This design was run with a modified .lib file in place of the original IHP SG13G2 PDK's. Gate delays, capacitances and power were changed (see the excerpt below), so these are not the results of the original IHP SG13G2. The PDK's .lef, .gds and wire RC files are unchanged.

===== src/rtl/spi_sprite_loader.sv =====
// SPI slave loading double-buffered sprite bitmaps/colours; optional status readback under SPI_READBACK_EN.
// Latency: read port 1 clk, SPI bit enters shift reg SYNC_STAGES+1 clk after SCLK edge; no backpressure (SCLK <= clk/8).
module spi_sprite_loader #(
  parameter int NUM_SPRITES = 2,
  parameter int SPRITE_W    = 12,
  parameter int SPRITE_H    = 10,
  parameter int SYNC_STAGES = 2,
  localparam int SW    = (NUM_SPRITES > 1) ? $clog2(NUM_SPRITES) : 1,
  localparam int XW    = (SPRITE_W > 1) ? $clog2(SPRITE_W) : 1,
  localparam int YW    = (SPRITE_H > 1) ? $clog2(SPRITE_H) : 1
) (
  input  logic          clk,
  input  logic          rst_n,
  input  logic          spi_cs,
  input  logic          spi_sclk,
  input  logic          spi_mosi,
  input  logic          spi_mode,
  output logic          spi_miso,
  output logic          spi_miso_oe,
  input  logic          frame_start,
  input  logic [SW-1:0] pix_sprite,
  input  logic [XW-1:0] pix_x,
  input  logic [YW-1:0] pix_y,
  output logic          pix,
  output logic [5:0]    pix_color,
  output logic          pending
);

  localparam int BYTES = (SPRITE_W * SPRITE_H + 7) / 8;
  localparam int AW    = (BYTES > 1) ? $clog2(BYTES) : 1;
  localparam int PW    = AW + 3;

  typedef enum logic [1:0] {IDLE, CMD, DATA} state_t;

  logic [SYNC_STAGES-1:0] cs_sync, sclk_sync, mosi_sync;
  logic                   cs_p, sclk_p;
  logic                   cs_s, sclk_s, mosi_s;
  logic                   cs_fall, cs_rise, sample_edge;

  state_t      state, state_nxt;
  logic [2:0]  bit_cnt;
  logic [6:0]  shreg;
  logic [7:0]  rx_byte;
  logic [1:0]  op;
  logic [3:0]  idx;
  logic [AW-1:0] addr;
  logic        bit_clr, cmd_stb, byte_stb, accept;
  logic [SW-1:0] idx_w;
  logic [3:0]  commit_cnt;

  logic [7:0] shd_bmp [NUM_SPRITES][BYTES];
  logic [7:0] act_bmp [NUM_SPRITES][BYTES];
  logic [5:0] shd_col [NUM_SPRITES];
  logic [5:0] act_col [NUM_SPRITES];

  logic [PW-1:0] rd_p;
  logic          rd_ok;
  logic [7:0]    rd_byte;

  always_ff @(posedge clk) begin
    if (!rst_n) begin
      cs_sync   <= '0;
      sclk_sync <= '0;
      mosi_sync <= '0;
      cs_p      <= 1'b0;
      sclk_p    <= 1'b0;
    end else begin
      cs_sync   <= {cs_sync[SYNC_STAGES-2:0], spi_cs};
      sclk_sync <= {sclk_sync[SYNC_STAGES-2:0], spi_sclk};
      mosi_sync <= {mosi_sync[SYNC_STAGES-2:0], spi_mosi};
      cs_p      <= cs_s;
      sclk_p    <= sclk_s;
    end
  end

  assign cs_s        = cs_sync[SYNC_STAGES-1];
  assign sclk_s      = sclk_sync[SYNC_STAGES-1];
  assign mosi_s      = mosi_sync[SYNC_STAGES-1];
  assign cs_fall     = ~cs_s & cs_p;
  assign cs_rise     = cs_s & ~cs_p;
  assign sample_edge = spi_mode ? (~sclk_s & sclk_p) : (sclk_s & ~sclk_p);
  assign rx_byte     = {shreg, mosi_s};

  always_ff @(posedge clk) begin
    if (!rst_n) state <= IDLE;
    else        state <= state_nxt;
  end

  always_comb begin
    state_nxt = state;
    bit_clr   = 1'b0;
    cmd_stb   = 1'b0;
    byte_stb  = 1'b0;
    case (state)
      IDLE: if (cs_fall) begin
        state_nxt = CMD;
        bit_clr   = 1'b1;
      end
      CMD: if (sample_edge && bit_cnt == 3'd7) begin
        cmd_stb   = 1'b1;
        state_nxt = DATA;
      end
      DATA: if (sample_edge && bit_cnt == 3'd7) byte_stb = 1'b1;
      default: state_nxt = IDLE;
    endcase
    // CS release aborts everything, including a byte completing this cycle
    if (cs_rise) begin
      state_nxt = IDLE;
      cmd_stb   = 1'b0;
      byte_stb  = 1'b0;
    end
  end

  assign idx_w  = idx[SW-1:0];
  assign accept = byte_stb && !op[1] && ({1'b0, idx} < 5'(NUM_SPRITES));

  always_ff @(posedge clk) begin
    if (!rst_n) begin
      bit_cnt    <= '0;
      shreg      <= '0;
      op         <= '0;
      idx        <= '0;
      addr       <= '0;
      pending    <= 1'b0;
      commit_cnt <= '0;
      shd_bmp    <= '{default: '0};
      act_bmp    <= '{default: '0};
      shd_col    <= '{default: '0};
      act_col    <= '{default: '0};
    end else begin
      if (bit_clr) begin
        bit_cnt <= '0;
      end else if (state != IDLE && sample_edge) begin
        bit_cnt <= bit_cnt + 3'd1;
        shreg   <= rx_byte[6:0];
      end
      if (cmd_stb) begin
        op   <= rx_byte[7:6];
        idx  <= rx_byte[3:0];
        addr <= '0;
      end
      if (accept && !op[0]) begin
        shd_bmp[idx_w][addr] <= rx_byte;
        addr <= (addr == AW'(BYTES - 1)) ? '0 : addr + 1'b1;
      end
      if (accept && op[0]) shd_col[idx_w] <= rx_byte[5:0];
      // Active bank takes the pre-write shadow; a coincident byte stays pending
      if (frame_start && pending) begin
        act_bmp    <= shd_bmp;
        act_col    <= shd_col;
        commit_cnt <= commit_cnt + 4'd1;
        pending    <= accept;
      end else if (accept) begin
        pending <= 1'b1;
      end
    end
  end

  assign rd_p    = PW'(pix_y * SPRITE_W + pix_x);
  assign rd_ok   = ({1'b0, pix_x} < (XW+1)'(SPRITE_W)) &&
                   ({1'b0, pix_y} < (YW+1)'(SPRITE_H)) &&
                   ({1'b0, pix_sprite} < (SW+1)'(NUM_SPRITES));
  assign rd_byte = act_bmp[pix_sprite][rd_p[PW-1:3]];

  always_ff @(posedge clk) begin
    if (!rst_n) begin
      pix       <= 1'b0;
      pix_color <= '0;
    end else if (rd_ok) begin
      pix       <= rd_byte[~rd_p[2:0]];
      pix_color <= act_col[pix_sprite];
    end else begin
      pix       <= 1'b0;
      pix_color <= '0;
    end
  end

`ifdef SPI_READBACK_EN
  logic       shift_edge, tx_load, miso_q, oe;
  logic [7:0] tx_sr;

  assign shift_edge = spi_mode ? (sclk_s & ~sclk_p) : (~sclk_s & sclk_p);
  assign tx_load    = (cmd_stb && rx_byte[7:6] == 2'b10) || (byte_stb && op == 2'b10);
  assign oe         = (state == DATA) && (op == 2'b10);

  // Load at the sampling edge, present one bit on each following opposite edge
  always_ff @(posedge clk) begin
    if (!rst_n) begin
      tx_sr  <= '0;
      miso_q <= 1'b0;
    end else begin
      if (tx_load) begin
        tx_sr <= {pending, 3'b000, commit_cnt};
      end else if (shift_edge && state == DATA) begin
        miso_q <= tx_sr[7];
        tx_sr  <= {tx_sr[6:0], 1'b0};
      end
      if (cmd_stb) miso_q <= 1'b0;
    end
  end

  assign spi_miso    = oe & miso_q;
  assign spi_miso_oe = oe;
`else
  assign spi_miso    = 1'b0;
  assign spi_miso_oe = 1'b0;
`endif

endmodule


===== config.mk =====
export PLATFORM = ihp-sg13g2
export DESIGN_NAME = spi_sprite_loader
export DESIGN_NICKNAME = d
export VERILOG_FILES = /design/src/rtl/spi_sprite_loader.sv
export SDC_FILE = /design/constraint.sdc
export NUM_CORES = 1
export LEC_CHECK = 0
export ABC_AREA = 1
export BUFFER_PORTS_ARGS = -buffer_cell sg13g2_buf_4
export CORE_UTILIZATION = 52
export DETAILED_ROUTE_END_ITERATION = 12
export LIB_FILES = /design/modified/sg13g2_stdcell_typ_1p20V_25C.lib
export PLACE_DENSITY = 0.7
export SYNTH_ARGS = -nofsm -noshare
export SYNTH_HDL_FRONTEND = slang
export SYNTH_SLANG_ARGS = --single-unit

===== constraint.sdc =====
create_clock -name clk -period 3.34 [get_ports clk]
set_input_delay 0.835 -clock clk [delete_from_list [all_inputs] [get_ports clk]]
set_output_delay 0.835 -clock clk [all_outputs]
set_load 0.03 [all_outputs]

===== ihp-sg13g2_excerpts/config.mk =====
# From ihp-sg13g2/config.mk (excerpt)
# The design's config.mk overrides what is set with ?=.
export DONT_USE_CELLS += \
sg13g2_lgcp_1 \
sg13g2_sighold \
sg13g2_slgcp_1 \
sg13g2_dfrbp_2
export CORE_MARGIN ?= 17.5
export PLACE_DENSITY ?= 0.65
export MIN_ROUTING_LAYER    ?= Metal2
export MAX_ROUTING_LAYER    ?= Metal5

===== ihp-sg13g2_excerpts/tech.lef =====
# From ihp-sg13g2/lef/sg13g2_tech.lef (excerpt)
LAYER Metal2
  TYPE ROUTING ;
  DIRECTION VERTICAL ;
  PITCH 0.48 ;
  WIDTH 0.20 ;
END Metal2
LAYER Metal3
  TYPE ROUTING ;
  DIRECTION HORIZONTAL ;
  PITCH 0.42 ;
  WIDTH 0.20 ;
END Metal3
LAYER Metal4
  TYPE ROUTING ;
  DIRECTION VERTICAL ;
  PITCH 0.48 ;
  WIDTH 0.20 ;
END Metal4
LAYER Metal5
  TYPE ROUTING ;
  DIRECTION HORIZONTAL ;
  PITCH 0.42 ;
  WIDTH 0.20 ;
END Metal5
# From ihp-sg13g2/lef/sg13g2_stdcell.lef (excerpt)
SITE CoreSite
  CLASS CORE ;
  SIZE 0.48 BY 3.78 ;
END CoreSite

===== ihp-sg13g2_excerpts/setRC.tcl =====
# From ihp-sg13g2/setRC.tcl (excerpt)
# Resistance in kohm and capacitance in pF, per um of wire. Final timing uses extracted values instead.
set_layer_rc -layer Metal2 -resistance 2.53519E-03 -capacitance 1.69121E-04
set_layer_rc -layer Metal3 -resistance 1.54329E-03 -capacitance 1.82832E-04
set_layer_rc -layer Metal4 -resistance 6.31424E-04 -capacitance 1.66454E-04
set_layer_rc -layer Metal5 -resistance 6.84051E-04 -capacitance 8.57431E-05
set_wire_rc -signal -resistance 2.07259E-03 -capacitance 1.73072E-04
set_wire_rc -clock -resistance 2.48603E-03 -capacitance 1.44812E-04

===== ihp-sg13g2_excerpts/modified/cells.lib =====
/* modified .lib (not the original values) */
/* An excerpt, not the whole library; the values are the modified ones that the flow read. It holds,
   for a selection of cell families, the type with the most total area after synthesis. Some cells
   of the worst setup path after layout are included. Some of that path's arcs have their delay
   table, with only the index points near the path's slews and loads. Further tables are examples,
   with their first few index points only. Other cells, attributes and tables are omitted. */
/* /design/modified/sg13g2_stdcell_typ_1p20V_25C.lib (modified) */
library (sg13g2_stdcell_typ_1p20V_25C) {
  delay_model : table_lookup;
  capacitive_load_unit (1,pf);
  leakage_power_unit : "1pW";
  time_unit : "1ns";
  voltage_unit : "1V";
  nom_voltage : 1.2;
  power_lut_template (POWER_7x7ds1) {
    variable_1 : input_transition_time;
    variable_2 : total_output_net_capacitance;
  }
  lu_table_template (TIMING_DELAY_7x7ds1) {
    variable_1 : input_net_transition;
    variable_2 : total_output_net_capacitance;
  }
  power_lut_template (passive_POWER_7x1ds1) {
    variable_1 : input_transition_time;
  }
  cell (sg13g2_a21oi_1) {
    area : 9.072;
    cell_leakage_power : 171.716;
    pin (Y) {
      direction : "output";
      function : "!((A1*A2)+B1)";
      timing () {
        related_pin : "A1";
        timing_sense : negative_unate;
        timing_type : combinational;
        cell_fall (TIMING_DELAY_7x7ds1) {
          index_1 ("0.0186, 0.0966, 0.174");
          index_2 ("0.001, 0.0234, 0.039");
          values ( \
            "0.0450154, 0.153076, 0.226065", \
            "0.0782412, 0.200967, 0.274616", \
            "0.0990276, 0.243089, 0.320835" \
          );
        }
      }
      internal_power () {
        related_pin : "B1";
        rise_power (POWER_7x7ds1) {
          index_1 ("0.0186, 0.0966");
          index_2 ("0.001, 0.0234, 0.039");
          values ( \
            "0.00383632, 0.00460174, 0.00453113", \
            "0.00373463, 0.00417602, 0.00425818" \
          );
        }
      }
    }
    pin (A1) {
      direction : "input";
      capacitance : 0.00346601;
    }
    pin (A2) {
      direction : "input";
      capacitance : 0.00350691;
    }
    pin (B1) {
      direction : "input";
      capacitance : 0.00331003;
    }
  }
  cell (sg13g2_and3_1) {
    area : 12.7008;
    cell_leakage_power : 206.793;
    pin (X) {
      direction : "output";
      function : "(A*B*C)";
      timing () {
        related_pin : "A";
        timing_sense : positive_unate;
        timing_type : combinational;
        cell_rise (TIMING_DELAY_7x7ds1) {
          index_1 ("0.0186, 0.0966");
          index_2 ("0.001, 0.0234");
          values ( \
            "0.178902, 0.329361", \
            "0.242183, 0.393658" \
          );
        }
      }
    }
    pin (A) {
      direction : "input";
      capacitance : 0.00355001;
    }
    pin (B) {
      direction : "input";
      capacitance : 0.00352017;
    }
    pin (C) {
      direction : "input";
      capacitance : 0.00353147;
    }
  }
  cell (sg13g2_buf_1) {
    area : 7.2576;
    cell_leakage_power : 135.69;
    pin (X) {
      direction : "output";
      function : "A";
    }
    pin (A) {
      direction : "input";
      capacitance : 0.00276134;
    }
  }
  cell (sg13g2_buf_4) {
    area : 14.5152;
    pin (X) {
      direction : "output";
      function : "A";
      timing () {
        related_pin : "A";
        timing_sense : positive_unate;
        timing_type : combinational;
        cell_rise (TIMING_DELAY_7x7ds1) {
          index_1 ("0.0186, 0.0966, 0.174");
          index_2 ("0.001, 0.0936, 0.156");
          values ( \
            "0.0814921, 0.168443, 0.219068", \
            "0.129446, 0.217757, 0.268119", \
            "0.163379, 0.254534, 0.304702" \
          );
        }
      }
    }
    pin (A) {
      direction : "input";
      capacitance : 0.00451662;
    }
  }
  cell (sg13g2_dfrbpq_1) {
    area : 48.9888;
    cell_leakage_power : 1209.92;
    pin (Q) {
      direction : "output";
      function : "IQ";
      timing () {
        related_pin : "CLK";
        timing_sense : non_unate;
        timing_type : rising_edge;
        cell_rise (TIMING_DELAY_7x7ds1) {
          index_1 ("0.0186, 0.0966");
          index_2 ("0.001, 0.0234");
          values ( \
            "0.300119, 0.425388", \
            "0.372255, 0.498628" \
          );
        }
      }
    }
    pin (CLK) {
      direction : "input";
      capacitance : 0.00415452;
      internal_power () {
        rise_power (passive_POWER_7x1ds1) {
          index_1 ("0.0186, 0.0966");
          values ( \
            "0.0145818, 0.0140719" \
          );
        }
      }
    }
    pin (D) {
      direction : "input";
      capacitance : 0.00212943;
    }
    pin (RESET_B) {
      direction : "input";
      capacitance : 0.00762999;
    }
    ff (IQ,IQN) {
      clear : "RESET_B'";
      clocked_on : "CLK";
      next_state : "D";
    }
  }
  cell (sg13g2_inv_1) {
    area : 5.4432;
    cell_leakage_power : 70.5636;
    pin (Y) {
      direction : "output";
      function : "!(A)";
    }
    pin (A) {
      direction : "input";
      capacitance : 0.0030395;
    }
  }
  cell (sg13g2_inv_4) {
    area : 10.8864;
    pin (Y) {
      direction : "output";
      function : "!(A)";
      timing () {
        related_pin : "A";
        timing_sense : negative_unate;
        timing_type : combinational;
        cell_fall (TIMING_DELAY_7x7ds1) {
          index_1 ("0.0186, 0.0966");
          index_2 ("0.001, 0.0936, 0.156");
          values ( \
            "0.0203308, 0.0901429, 0.133679", \
            "0.0399754, 0.147096, 0.194458" \
          );
        }
      }
    }
    pin (A) {
      direction : "input";
      capacitance : 0.0118944;
    }
  }
  cell (sg13g2_nand2_1) {
    area : 7.2576;
    cell_leakage_power : 101.557;
    pin (Y) {
      direction : "output";
      function : "!(A*B)";
    }
    pin (A) {
      direction : "input";
      capacitance : 0.00378057;
    }
    pin (B) {
      direction : "input";
      capacitance : 0.00390134;
    }
  }
  cell (sg13g2_nand3_1) {
    area : 9.072;
    pin (Y) {
      direction : "output";
      function : "!(A*B*C)";
      timing () {
        related_pin : "A";
        timing_sense : negative_unate;
        timing_type : combinational;
        cell_fall (TIMING_DELAY_7x7ds1) {
          index_1 ("0.0186, 0.0966");
          index_2 ("0.001, 0.0234");
          values ( \
            "0.0513976, 0.210884", \
            "0.0812221, 0.253985" \
          );
        }
      }
    }
    pin (A) {
      direction : "input";
      capacitance : 0.0037725;
    }
    pin (B) {
      direction : "input";
      capacitance : 0.00394243;
    }
    pin (C) {
      direction : "input";
      capacitance : 0.00390271;
    }
  }
  cell (sg13g2_nor2_1) {
    area : 7.2576;
    cell_leakage_power : 101.996;
    pin (Y) {
      direction : "output";
      function : "!(A+B)";
    }
    pin (A) {
      direction : "input";
      capacitance : 0.00319271;
    }
    pin (B) {
      direction : "input";
      capacitance : 0.00306501;
    }
  }
  cell (sg13g2_nor2_2) {
    area : 10.8864;
    pin (Y) {
      direction : "output";
      function : "!(A+B)";
      timing () {
        related_pin : "A";
        timing_sense : negative_unate;
        timing_type : combinational;
        cell_rise (TIMING_DELAY_7x7ds1) {
          index_1 ("0.0186, 0.0966, 0.174");
          index_2 ("0.001, 0.0234");
          values ( \
            "0.0543645, 0.14656", \
            "0.0865648, 0.188919", \
            "0.102935, 0.221807" \
          );
        }
      }
    }
    pin (A) {
      direction : "input";
      capacitance : 0.00609349;
    }
    pin (B) {
      direction : "input";
      capacitance : 0.00588454;
    }
  }
  cell (sg13g2_o21ai_1) {
    area : 9.072;
    cell_leakage_power : 183.628;
    pin (Y) {
      direction : "output";
      function : "!((A1+A2)*B1)";
      timing () {
        related_pin : "A1";
        timing_sense : negative_unate;
        timing_type : combinational;
        cell_rise (TIMING_DELAY_7x7ds1) {
          index_1 ("0.0186, 0.0966");
          index_2 ("0.001, 0.0234, 0.039");
          values ( \
            "0.0728572, 0.243753, 0.360773", \
            "0.10393, 0.279075, 0.396402" \
          );
        }
      }
      internal_power () {
        related_pin : "B1";
        rise_power (POWER_7x7ds1) {
          index_1 ("0.0186, 0.0966, 0.174");
          index_2 ("0.001, 0.0234, 0.039");
          values ( \
            "0.00234755, 0.00305944, 0.00304888", \
            "0.00213496, 0.00273227, 0.00278629", \
            "0.00234049, 0.00253175, 0.00272076" \
          );
        }
      }
    }
    pin (A1) {
      direction : "input";
      capacitance : 0.00387728;
    }
    pin (A2) {
      direction : "input";
      capacitance : 0.00384169;
    }
    pin (B1) {
      direction : "input";
      capacitance : 0.00369107;
    }
  }
  cell (sg13g2_tiehi) {
    area : 7.2576;
    cell_leakage_power : 109.164;
    pin (L_HI) {
      direction : "output";
      function : "1";
    }
  }
  cell (sg13g2_xnor2_1) {
    area : 14.5152;
    cell_leakage_power : 473.284;
    pin (Y) {
      direction : "output";
      function : "!(A^B)";
      timing () {
        related_pin : "A";
        timing_sense : non_unate;
        timing_type : combinational;
        cell_rise (TIMING_DELAY_7x7ds1) {
          index_1 ("0.0186, 0.0966");
          index_2 ("0.001, 0.0234, 0.039");
          values ( \
            "0.0592917, 0.203192, 0.301218", \
            "0.0893122, 0.238255, 0.336678" \
          );
        }
      }
    }
    pin (A) {
      direction : "input";
      capacitance : 0.00837647;
    }
    pin (B) {
      direction : "input";
      capacitance : 0.00758158;
    }
  }
}

The following results are with the modified .lib, not the original.
# Word level (Yosys, flattened, before mapping)
# Index checks and enable logic that the tools add are counted.
# op_classes
add_sub_neg	3
multipliers	1
n_lt_le_gt_ge	10
n_eq_ne	6
muxes	35
bitwise_logic	16
reduce_logical	21
# ops
op	n
$mux W120	4
$bwmux W240	1
$demux W120 S1	1
$bmux W8 S4	1
$demux W8 S4	1
$mux W6	4
$mux W8	3
$bwmux W12	1
$mux W4	3
$mux W1	11
$ge A5 B5 Y1 const B	2
$logic_and A1 B1 Y1	10
$not A4 Y5	2
$lt A4 B4 Y1 const B	2
$add A7 B4 Y7	1
$not A1 Y1	7
$demux W6 S1	1
$pmux W2 S3	1
$reduce_bool A2 Y1	3
$lt A5 B1 Y1 const B	1
$mul A4 B2 Y5 const B	1
$add A4 B1 Y4 const B	1
$and A1 B1 Y1	4
$eq A4 B4 Y1 const B	1
18 further kinds	25
# word_totals
register_bits	542
output_inout_bits	10
elab_cells	170

# Depth between registers and ports, before layout
# logic_depth
ltp_word	11
ltp_mapped	21
mapped_depth_nobuf	18

# Least setup slack after synthesis
# OpenSTA, ideal clock, no wires.
# synth_timing
kind	input to register
start	input pix_y[1]
end	register pix
arrival_time_ns	2.543
slack_ns	0.558
stages	19
cell_sequence	buf_8 > inv_4 > nand2_2 > nand3_1 > inv_2 > a21oi_2 > nor2_2 > nor2_2 > buf_4 > nor2_2 > buf_8 > nand2_2 > nor2b_1 > a21oi_2 > a21oi_2 > nand2_1 > nand2_1 > nor2b_2 > nor2_2
# synth_between
elab_chain_cells	8
word_cells_on_any_way	11
# synth_rtl
element	line	source
start: declaration	23	input logic [YW-1:0] pix_y,
$mul A4 B2 Y5	159	assign rd_p = PW'(pix_y * SPRITE_W + pix_x);
$add A7 B4 Y7	159	
$not A4 Y5 (not written as such)	163	assign rd_byte = act_bmp[pix_sprite][rd_p[PW-1:3]];
$bmux W8 S4	163	
$mux W8 (not written as such) (2 in series)	163	
$bmux W1 S3	170	pix <= rd_byte[~rd_p[2:0]];
$mux W1 (not written as such)	170	
end signal: assignment	170	
end: declaration	24	output logic pix,
# Parallel ways exist; a longest one is shown, timed or not. The select of a mux whose other input is x is not followed.
# A chain may end at the register's enable or synchronous reset.

# Final worst setup path
# layout_timing
start	input pix_y[0]
end	register pix
# The elaborated chain is that of the path after synthesis.

# The excerpt's cells in the synthesized netlist
# synth_cells_by_type
lib_cell	n	total_area_um2
dfrbpq_1	542	26551.9
o21ai_1	636	5769.8
a21oi_1	576	5225.5
nand2_1	264	1916.0
inv_1	304	1654.7
buf_1	169	1226.5
nand3_1	74	671.3
nor2_1	47	341.1
buf_4	17	246.8
nor2_2	7	76.2
xnor2_1	5	72.6
inv_4	2	21.8
and3_1	1	12.7
tiehi	1	7.3
other types (19)	150	1945.0
all cells	2795	45739.1

# Cell delays on the worst setup path of the routed design
# Extracted parasitics: loads include the wires, and delays are computed at the effective capacitance, not at the whole load.
# layout_launch
kind	input to register
port_arrival_ns	0.8350
# layout_arcs
lib_cell	arc	edges	wire_delay_in_ns	input_slew_ns	load_pF	arc_delay_ns
buf_4	A->X	rise->rise	0.0001	0.0001	0.0561	0.1210
inv_4	A->Y	rise->fall	0.0007	0.0804	0.0149	0.0508
nand2_2	B->Y	fall->rise	0.0001	0.0337	0.0053	0.0418
nand3_1	A->Y	rise->fall	0.0000	0.0311	0.0173	0.1739
inv_2	A->Y	fall->rise	0.0002	0.1887	0.0074	0.0742
a21oi_2	B1->Y	rise->fall	0.0000	0.0608	0.0112	0.0522
nor2_2	B->Y	fall->rise	0.0001	0.0656	0.0460	0.2565
nor2_2	A->Y	rise->fall	0.0014	0.2805	0.0327	0.2311
nor2_2	B->Y	fall->rise	0.0004	0.1568	0.0120	0.1475
buf_1	A->X	rise->rise	0.0001	0.1198	0.0635	0.3073
a21oi_2	A1->Y	rise->fall	0.0002	0.3018	0.0050	0.1297
a21oi_1	A1->Y	fall->rise	0.0000	0.0893	0.0070	0.1219
a21oi_1	A1->Y	rise->fall	0.0001	0.0975	0.0064	0.1080
a21oi_1	A1->Y	fall->rise	0.0001	0.0775	0.0048	0.1019
nand2_1	B->Y	rise->fall	0.0000	0.0815	0.0054	0.0881
nor2b_2	B_N->Y	fall->fall	0.0000	0.0556	0.0080	0.1334
nor2_2	A->Y	fall->rise	0.0001	0.0426	0.0035	0.0748
# layout_path_end
arrival_time_ns	3.0530
required_time_ns	3.5216
slack_ns	0.4687

The following results are with the modified .lib, not the original.
==> results.md <==
- MaxCap Viol Count: 0
- CTS H-Tree Depth: 4
- FMAX: 348.3 MHz
- CP dominant cell by count: nor2_2
- Violated checks: fanout limit
- IO Count: 26
- Root Driver: buf_16
- Max-fanout violation count: 1
- GR Overflow Total: 0
- Leakage: 4283 nW
- FP Rows: 78
- Nets: 3587
- # hold bufs at CTS: 0
- Comb pwr share: 0.032
- Setup TNS: 0 ps
- Synth unique cells: 33
- Worst Setup SP: pix_y[0]
- Worst slew margin: 0.7485
- First-pass GRT wire length: 139600 um
- Drt first pass iters: 4
- Seq/Total Area, Yosys: 0.5805
- Antenna violations before repair: 0
- Routed Antenna Nets: 0
- DRC viols: 0
- Mapped Area: 0.04574 mm^2
- Fin crit share: 0.8597
- Peak supply drop: 10.42 mV
- Reg power frac: 0.531
- Least-Margin Pin Slew: 630.6 ps
- Metal3 wire length: 39230 um
- Vias in the first global route: 20.66k
- Postcts setup bufs: 0
- Mean post-synth cell area: 16.36 um^2
- Placed instance area: 0.05044 mm^2
- Minimum clock period: 2871 ps
- Worst skew pair latency: 440 ps
- Max clock buf depth: 3
- CTS tree: built
- Clock power frac: 0.437
- Synthesized flop and latch total: 542
- N_diodes: 0
- Routability cong.: 0.4898
- Biggest area consumer among synthesized cells: dfrbpq_1
- Max incr delay on CP: 310 ps
- Core area: 0.08732 mm^2
- DR WL Metal4: 3606 um
- Crit. End Element: register
- Vias: 20.84k
- Vias per cell: 5.819
- Ratio of cells with drive above 1 in the final layout: 0.06058
- R2r setup slk: 570 ps
- Outcome: finished, violations left
- 1st-iter DRT viols: 1356
- CTS buffer count: 85
- Metal2 wire length: 47430 um
- Die X: 331.6 um
- Tot GR Track Use: 0.1065
- Synthesis warning total: 1
- Critical path launch point type: input pin
- Pin count of the biggest net entering global routing: 17
- Total power: 21.83 mW
- Final WL: 90460 um
- Hold/Removal Path Class: reg2reg
- Die Ht: 331.6 um
- Worst R2R Path Depth: 10
- Most common cell after layout, fill and taps aside: o21ai_1
- Net Sw Frac: 0.1359
- Starting Density: 0.5238
- Crit-path slowest cell: buf_1
- Worst r2r src: sclk_sync[1]$_SDFF_PN0_
- Final instance area: 0.05486 mm^2
- Critical Path AT: 3050 ps
- Worst Skew: 20.86 ps
- Int Power: 18.86 mW
- Synth area leaders: dfrbpq_1 58%, o21ai_1 13%, a21oi_1 11%
- Crit path capture: pix$_SDFF_PN0_
- Total net switching power: 2.965 mW
- Sink Count: 542
- Count of final setup violators: 0
- Cts repair resizes: 0
- Power Density: 397.8 mW/mm^2
- Worst-path cell chain: buf_4 -> inv_4 -> nand2_2 -> nand3_1 -> inv_2 -> a21oi_2 -> nor2_2 -> nor2_2 -> nor2_2 -> buf_1 -> a21oi_2 -> a21oi_1 -> a21oi_1 -> a21oi_1 -> nand2_1 -> nor2b_2 -> nor2_2
- Die ar.: 0.1099 mm^2
- Wire length per cell: 25.25 um
- Most frequent cells in the layout: 636 x o21ai_1, 576 x a21oi_1, 542 x dfrbpq_1, 542 x tiehi, 327 x buf_1
- Clk slew on worst S/H paths: 30 ps
- Top cell type's share of synthesized area: 0.5805
- Endpoints failing hold: 0
- Post-DP HPWL: 69290 um
- Crit Path Class: in2reg
- Tap cells: 0
- Reg2Reg Capture Point: shd_bmp[232]$_SDFFE_PN0P_
- Req. time, crit path: 3520 ps
- Max Slew Vio Count: 0
- Largest fanout on the critical path: 8
- RSZ-0062 raised after global routing: false
- Synth-to-Final Area Change: 19.95%
- Buffers added on ports: 23
- Post-Synthesis Cells: 2795
[cells in the mapped netlist, drive strengths merged]
library cell,count
o21ai,636
a21oi,587
dfrbpq,542
inv,309
nand2,271
buf,267
nand3,74
nor2,54
nand2b,22
nor2b,10
xnor2,5
nor3,3
a22oi,2
nand3b,2
nand4,2
nor4,2
xor2,2
a21o,1
and2,1
and3,1
tiehi,1
tielo,1
[flip-flops by register name, summed over array words and instances (netlist names), 2 cells and up]
name	count
shd_bmp	240
addr	4
state	2
pix_color	6
bit_cnt	3
sclk_sync	2
act_col	12
cs_sync	2
idx	4
shreg	7
act_bmp	240
mosi_sync	2
op	2
shd_col	12
[worst max-delay path: cells and delay by family]
kind | cells | cell delay [ps]
simple gates | 8 | 1140
buf+inv | 4 | 550
compound gates | 5 | 510
[cell type report]
| cell class | instances | area [um^2] |
|---|---|---|
| fillers | 4436 | 32460 |
| inverters | 309 | 1698 |
| repair buffers | 414 | 3447 |
| clock buffers | 98 | 4424 |
| multi-input cells | 1675 | 14790 |
| flip-flops and latches | 542 | 26550 |
| tie cells | 544 | 3948 |
[cell families after synthesis]
kind of cell,Yosys count,share of synthesized area
buffers and inverters,576,0.09572
DFF,542,0.5805
and+or+nand+nor,442,0.07660
AOI/OAI and AO/OA,1226,0.2446
other,2,0.0003173
xor gates and xnor gates,7,0.002221
[worst min-delay path by stage]
stage                       startpoint                       to  slack, ps  depth (start not counted)
2_1_floorplan    cs_sync[0]$_SDFF_PN0_    cs_sync[1]$_SDFF_PN0_        450                          2
3_3_place_gp     cs_sync[0]$_SDFF_PN0_    cs_sync[1]$_SDFF_PN0_        450                          2
3_5_place_dp   mosi_sync[0]$_SDFF_PN0_  mosi_sync[1]$_SDFF_PN0_        460                          2
4_1_cts        mosi_sync[0]$_SDFF_PN0_  mosi_sync[1]$_SDFF_PN0_        480                          2
5_1_grt          cs_sync[0]$_SDFF_PN0_    cs_sync[1]$_SDFF_PN0_        510                          2
6_report       mosi_sync[0]$_SDFF_PN0_  mosi_sync[1]$_SDFF_PN0_        470                          2
[through the flow]
stage | hold WS [ps] | cells | utilization | worst slack [ps]
after global routing | 505.7 | 3582 | 0.6283 | 315.4
after CTS | 478.7 | 3582 | 0.6283 | 560.4
after detailed placement | 461.6 | 3484 | 0.5777 | 95.72
after floorplan | 448.8 | 3337 | - | 557.7
final | 473.1 | 3582 | 0.6283 | 468.7
after global placement | 453.7 | 3484 | 0.5777 | 151.7
[power groups by stage]
| stage | Combinational, mW | Clock [mW] | Sequential [mW] |
|---|---|---|---|
| floorplan | 0.573 | 0 | 11.7 |
| global placement | 0.658 | 0 | 11.7 |
| detailed placement | 0.667 | 0 | 11.7 |
| CTS | 0.671 | 9.58 | 11.6 |
| global route | 0.755 | 9.82 | 11.6 |
| finish | 0.694 | 9.54 | 11.6 |
[metal layers]
layer	track usage	share of wire	up-vias
Metal2	0.2668	0.52	9525
Metal3	0.1661	0.43	532
Metal1	-	-	10780
Metal4	0.002418	0.040	9
Metal5	0.0006482	0.0022	-
Note: power is estimated with default switching activity, not from simulation.
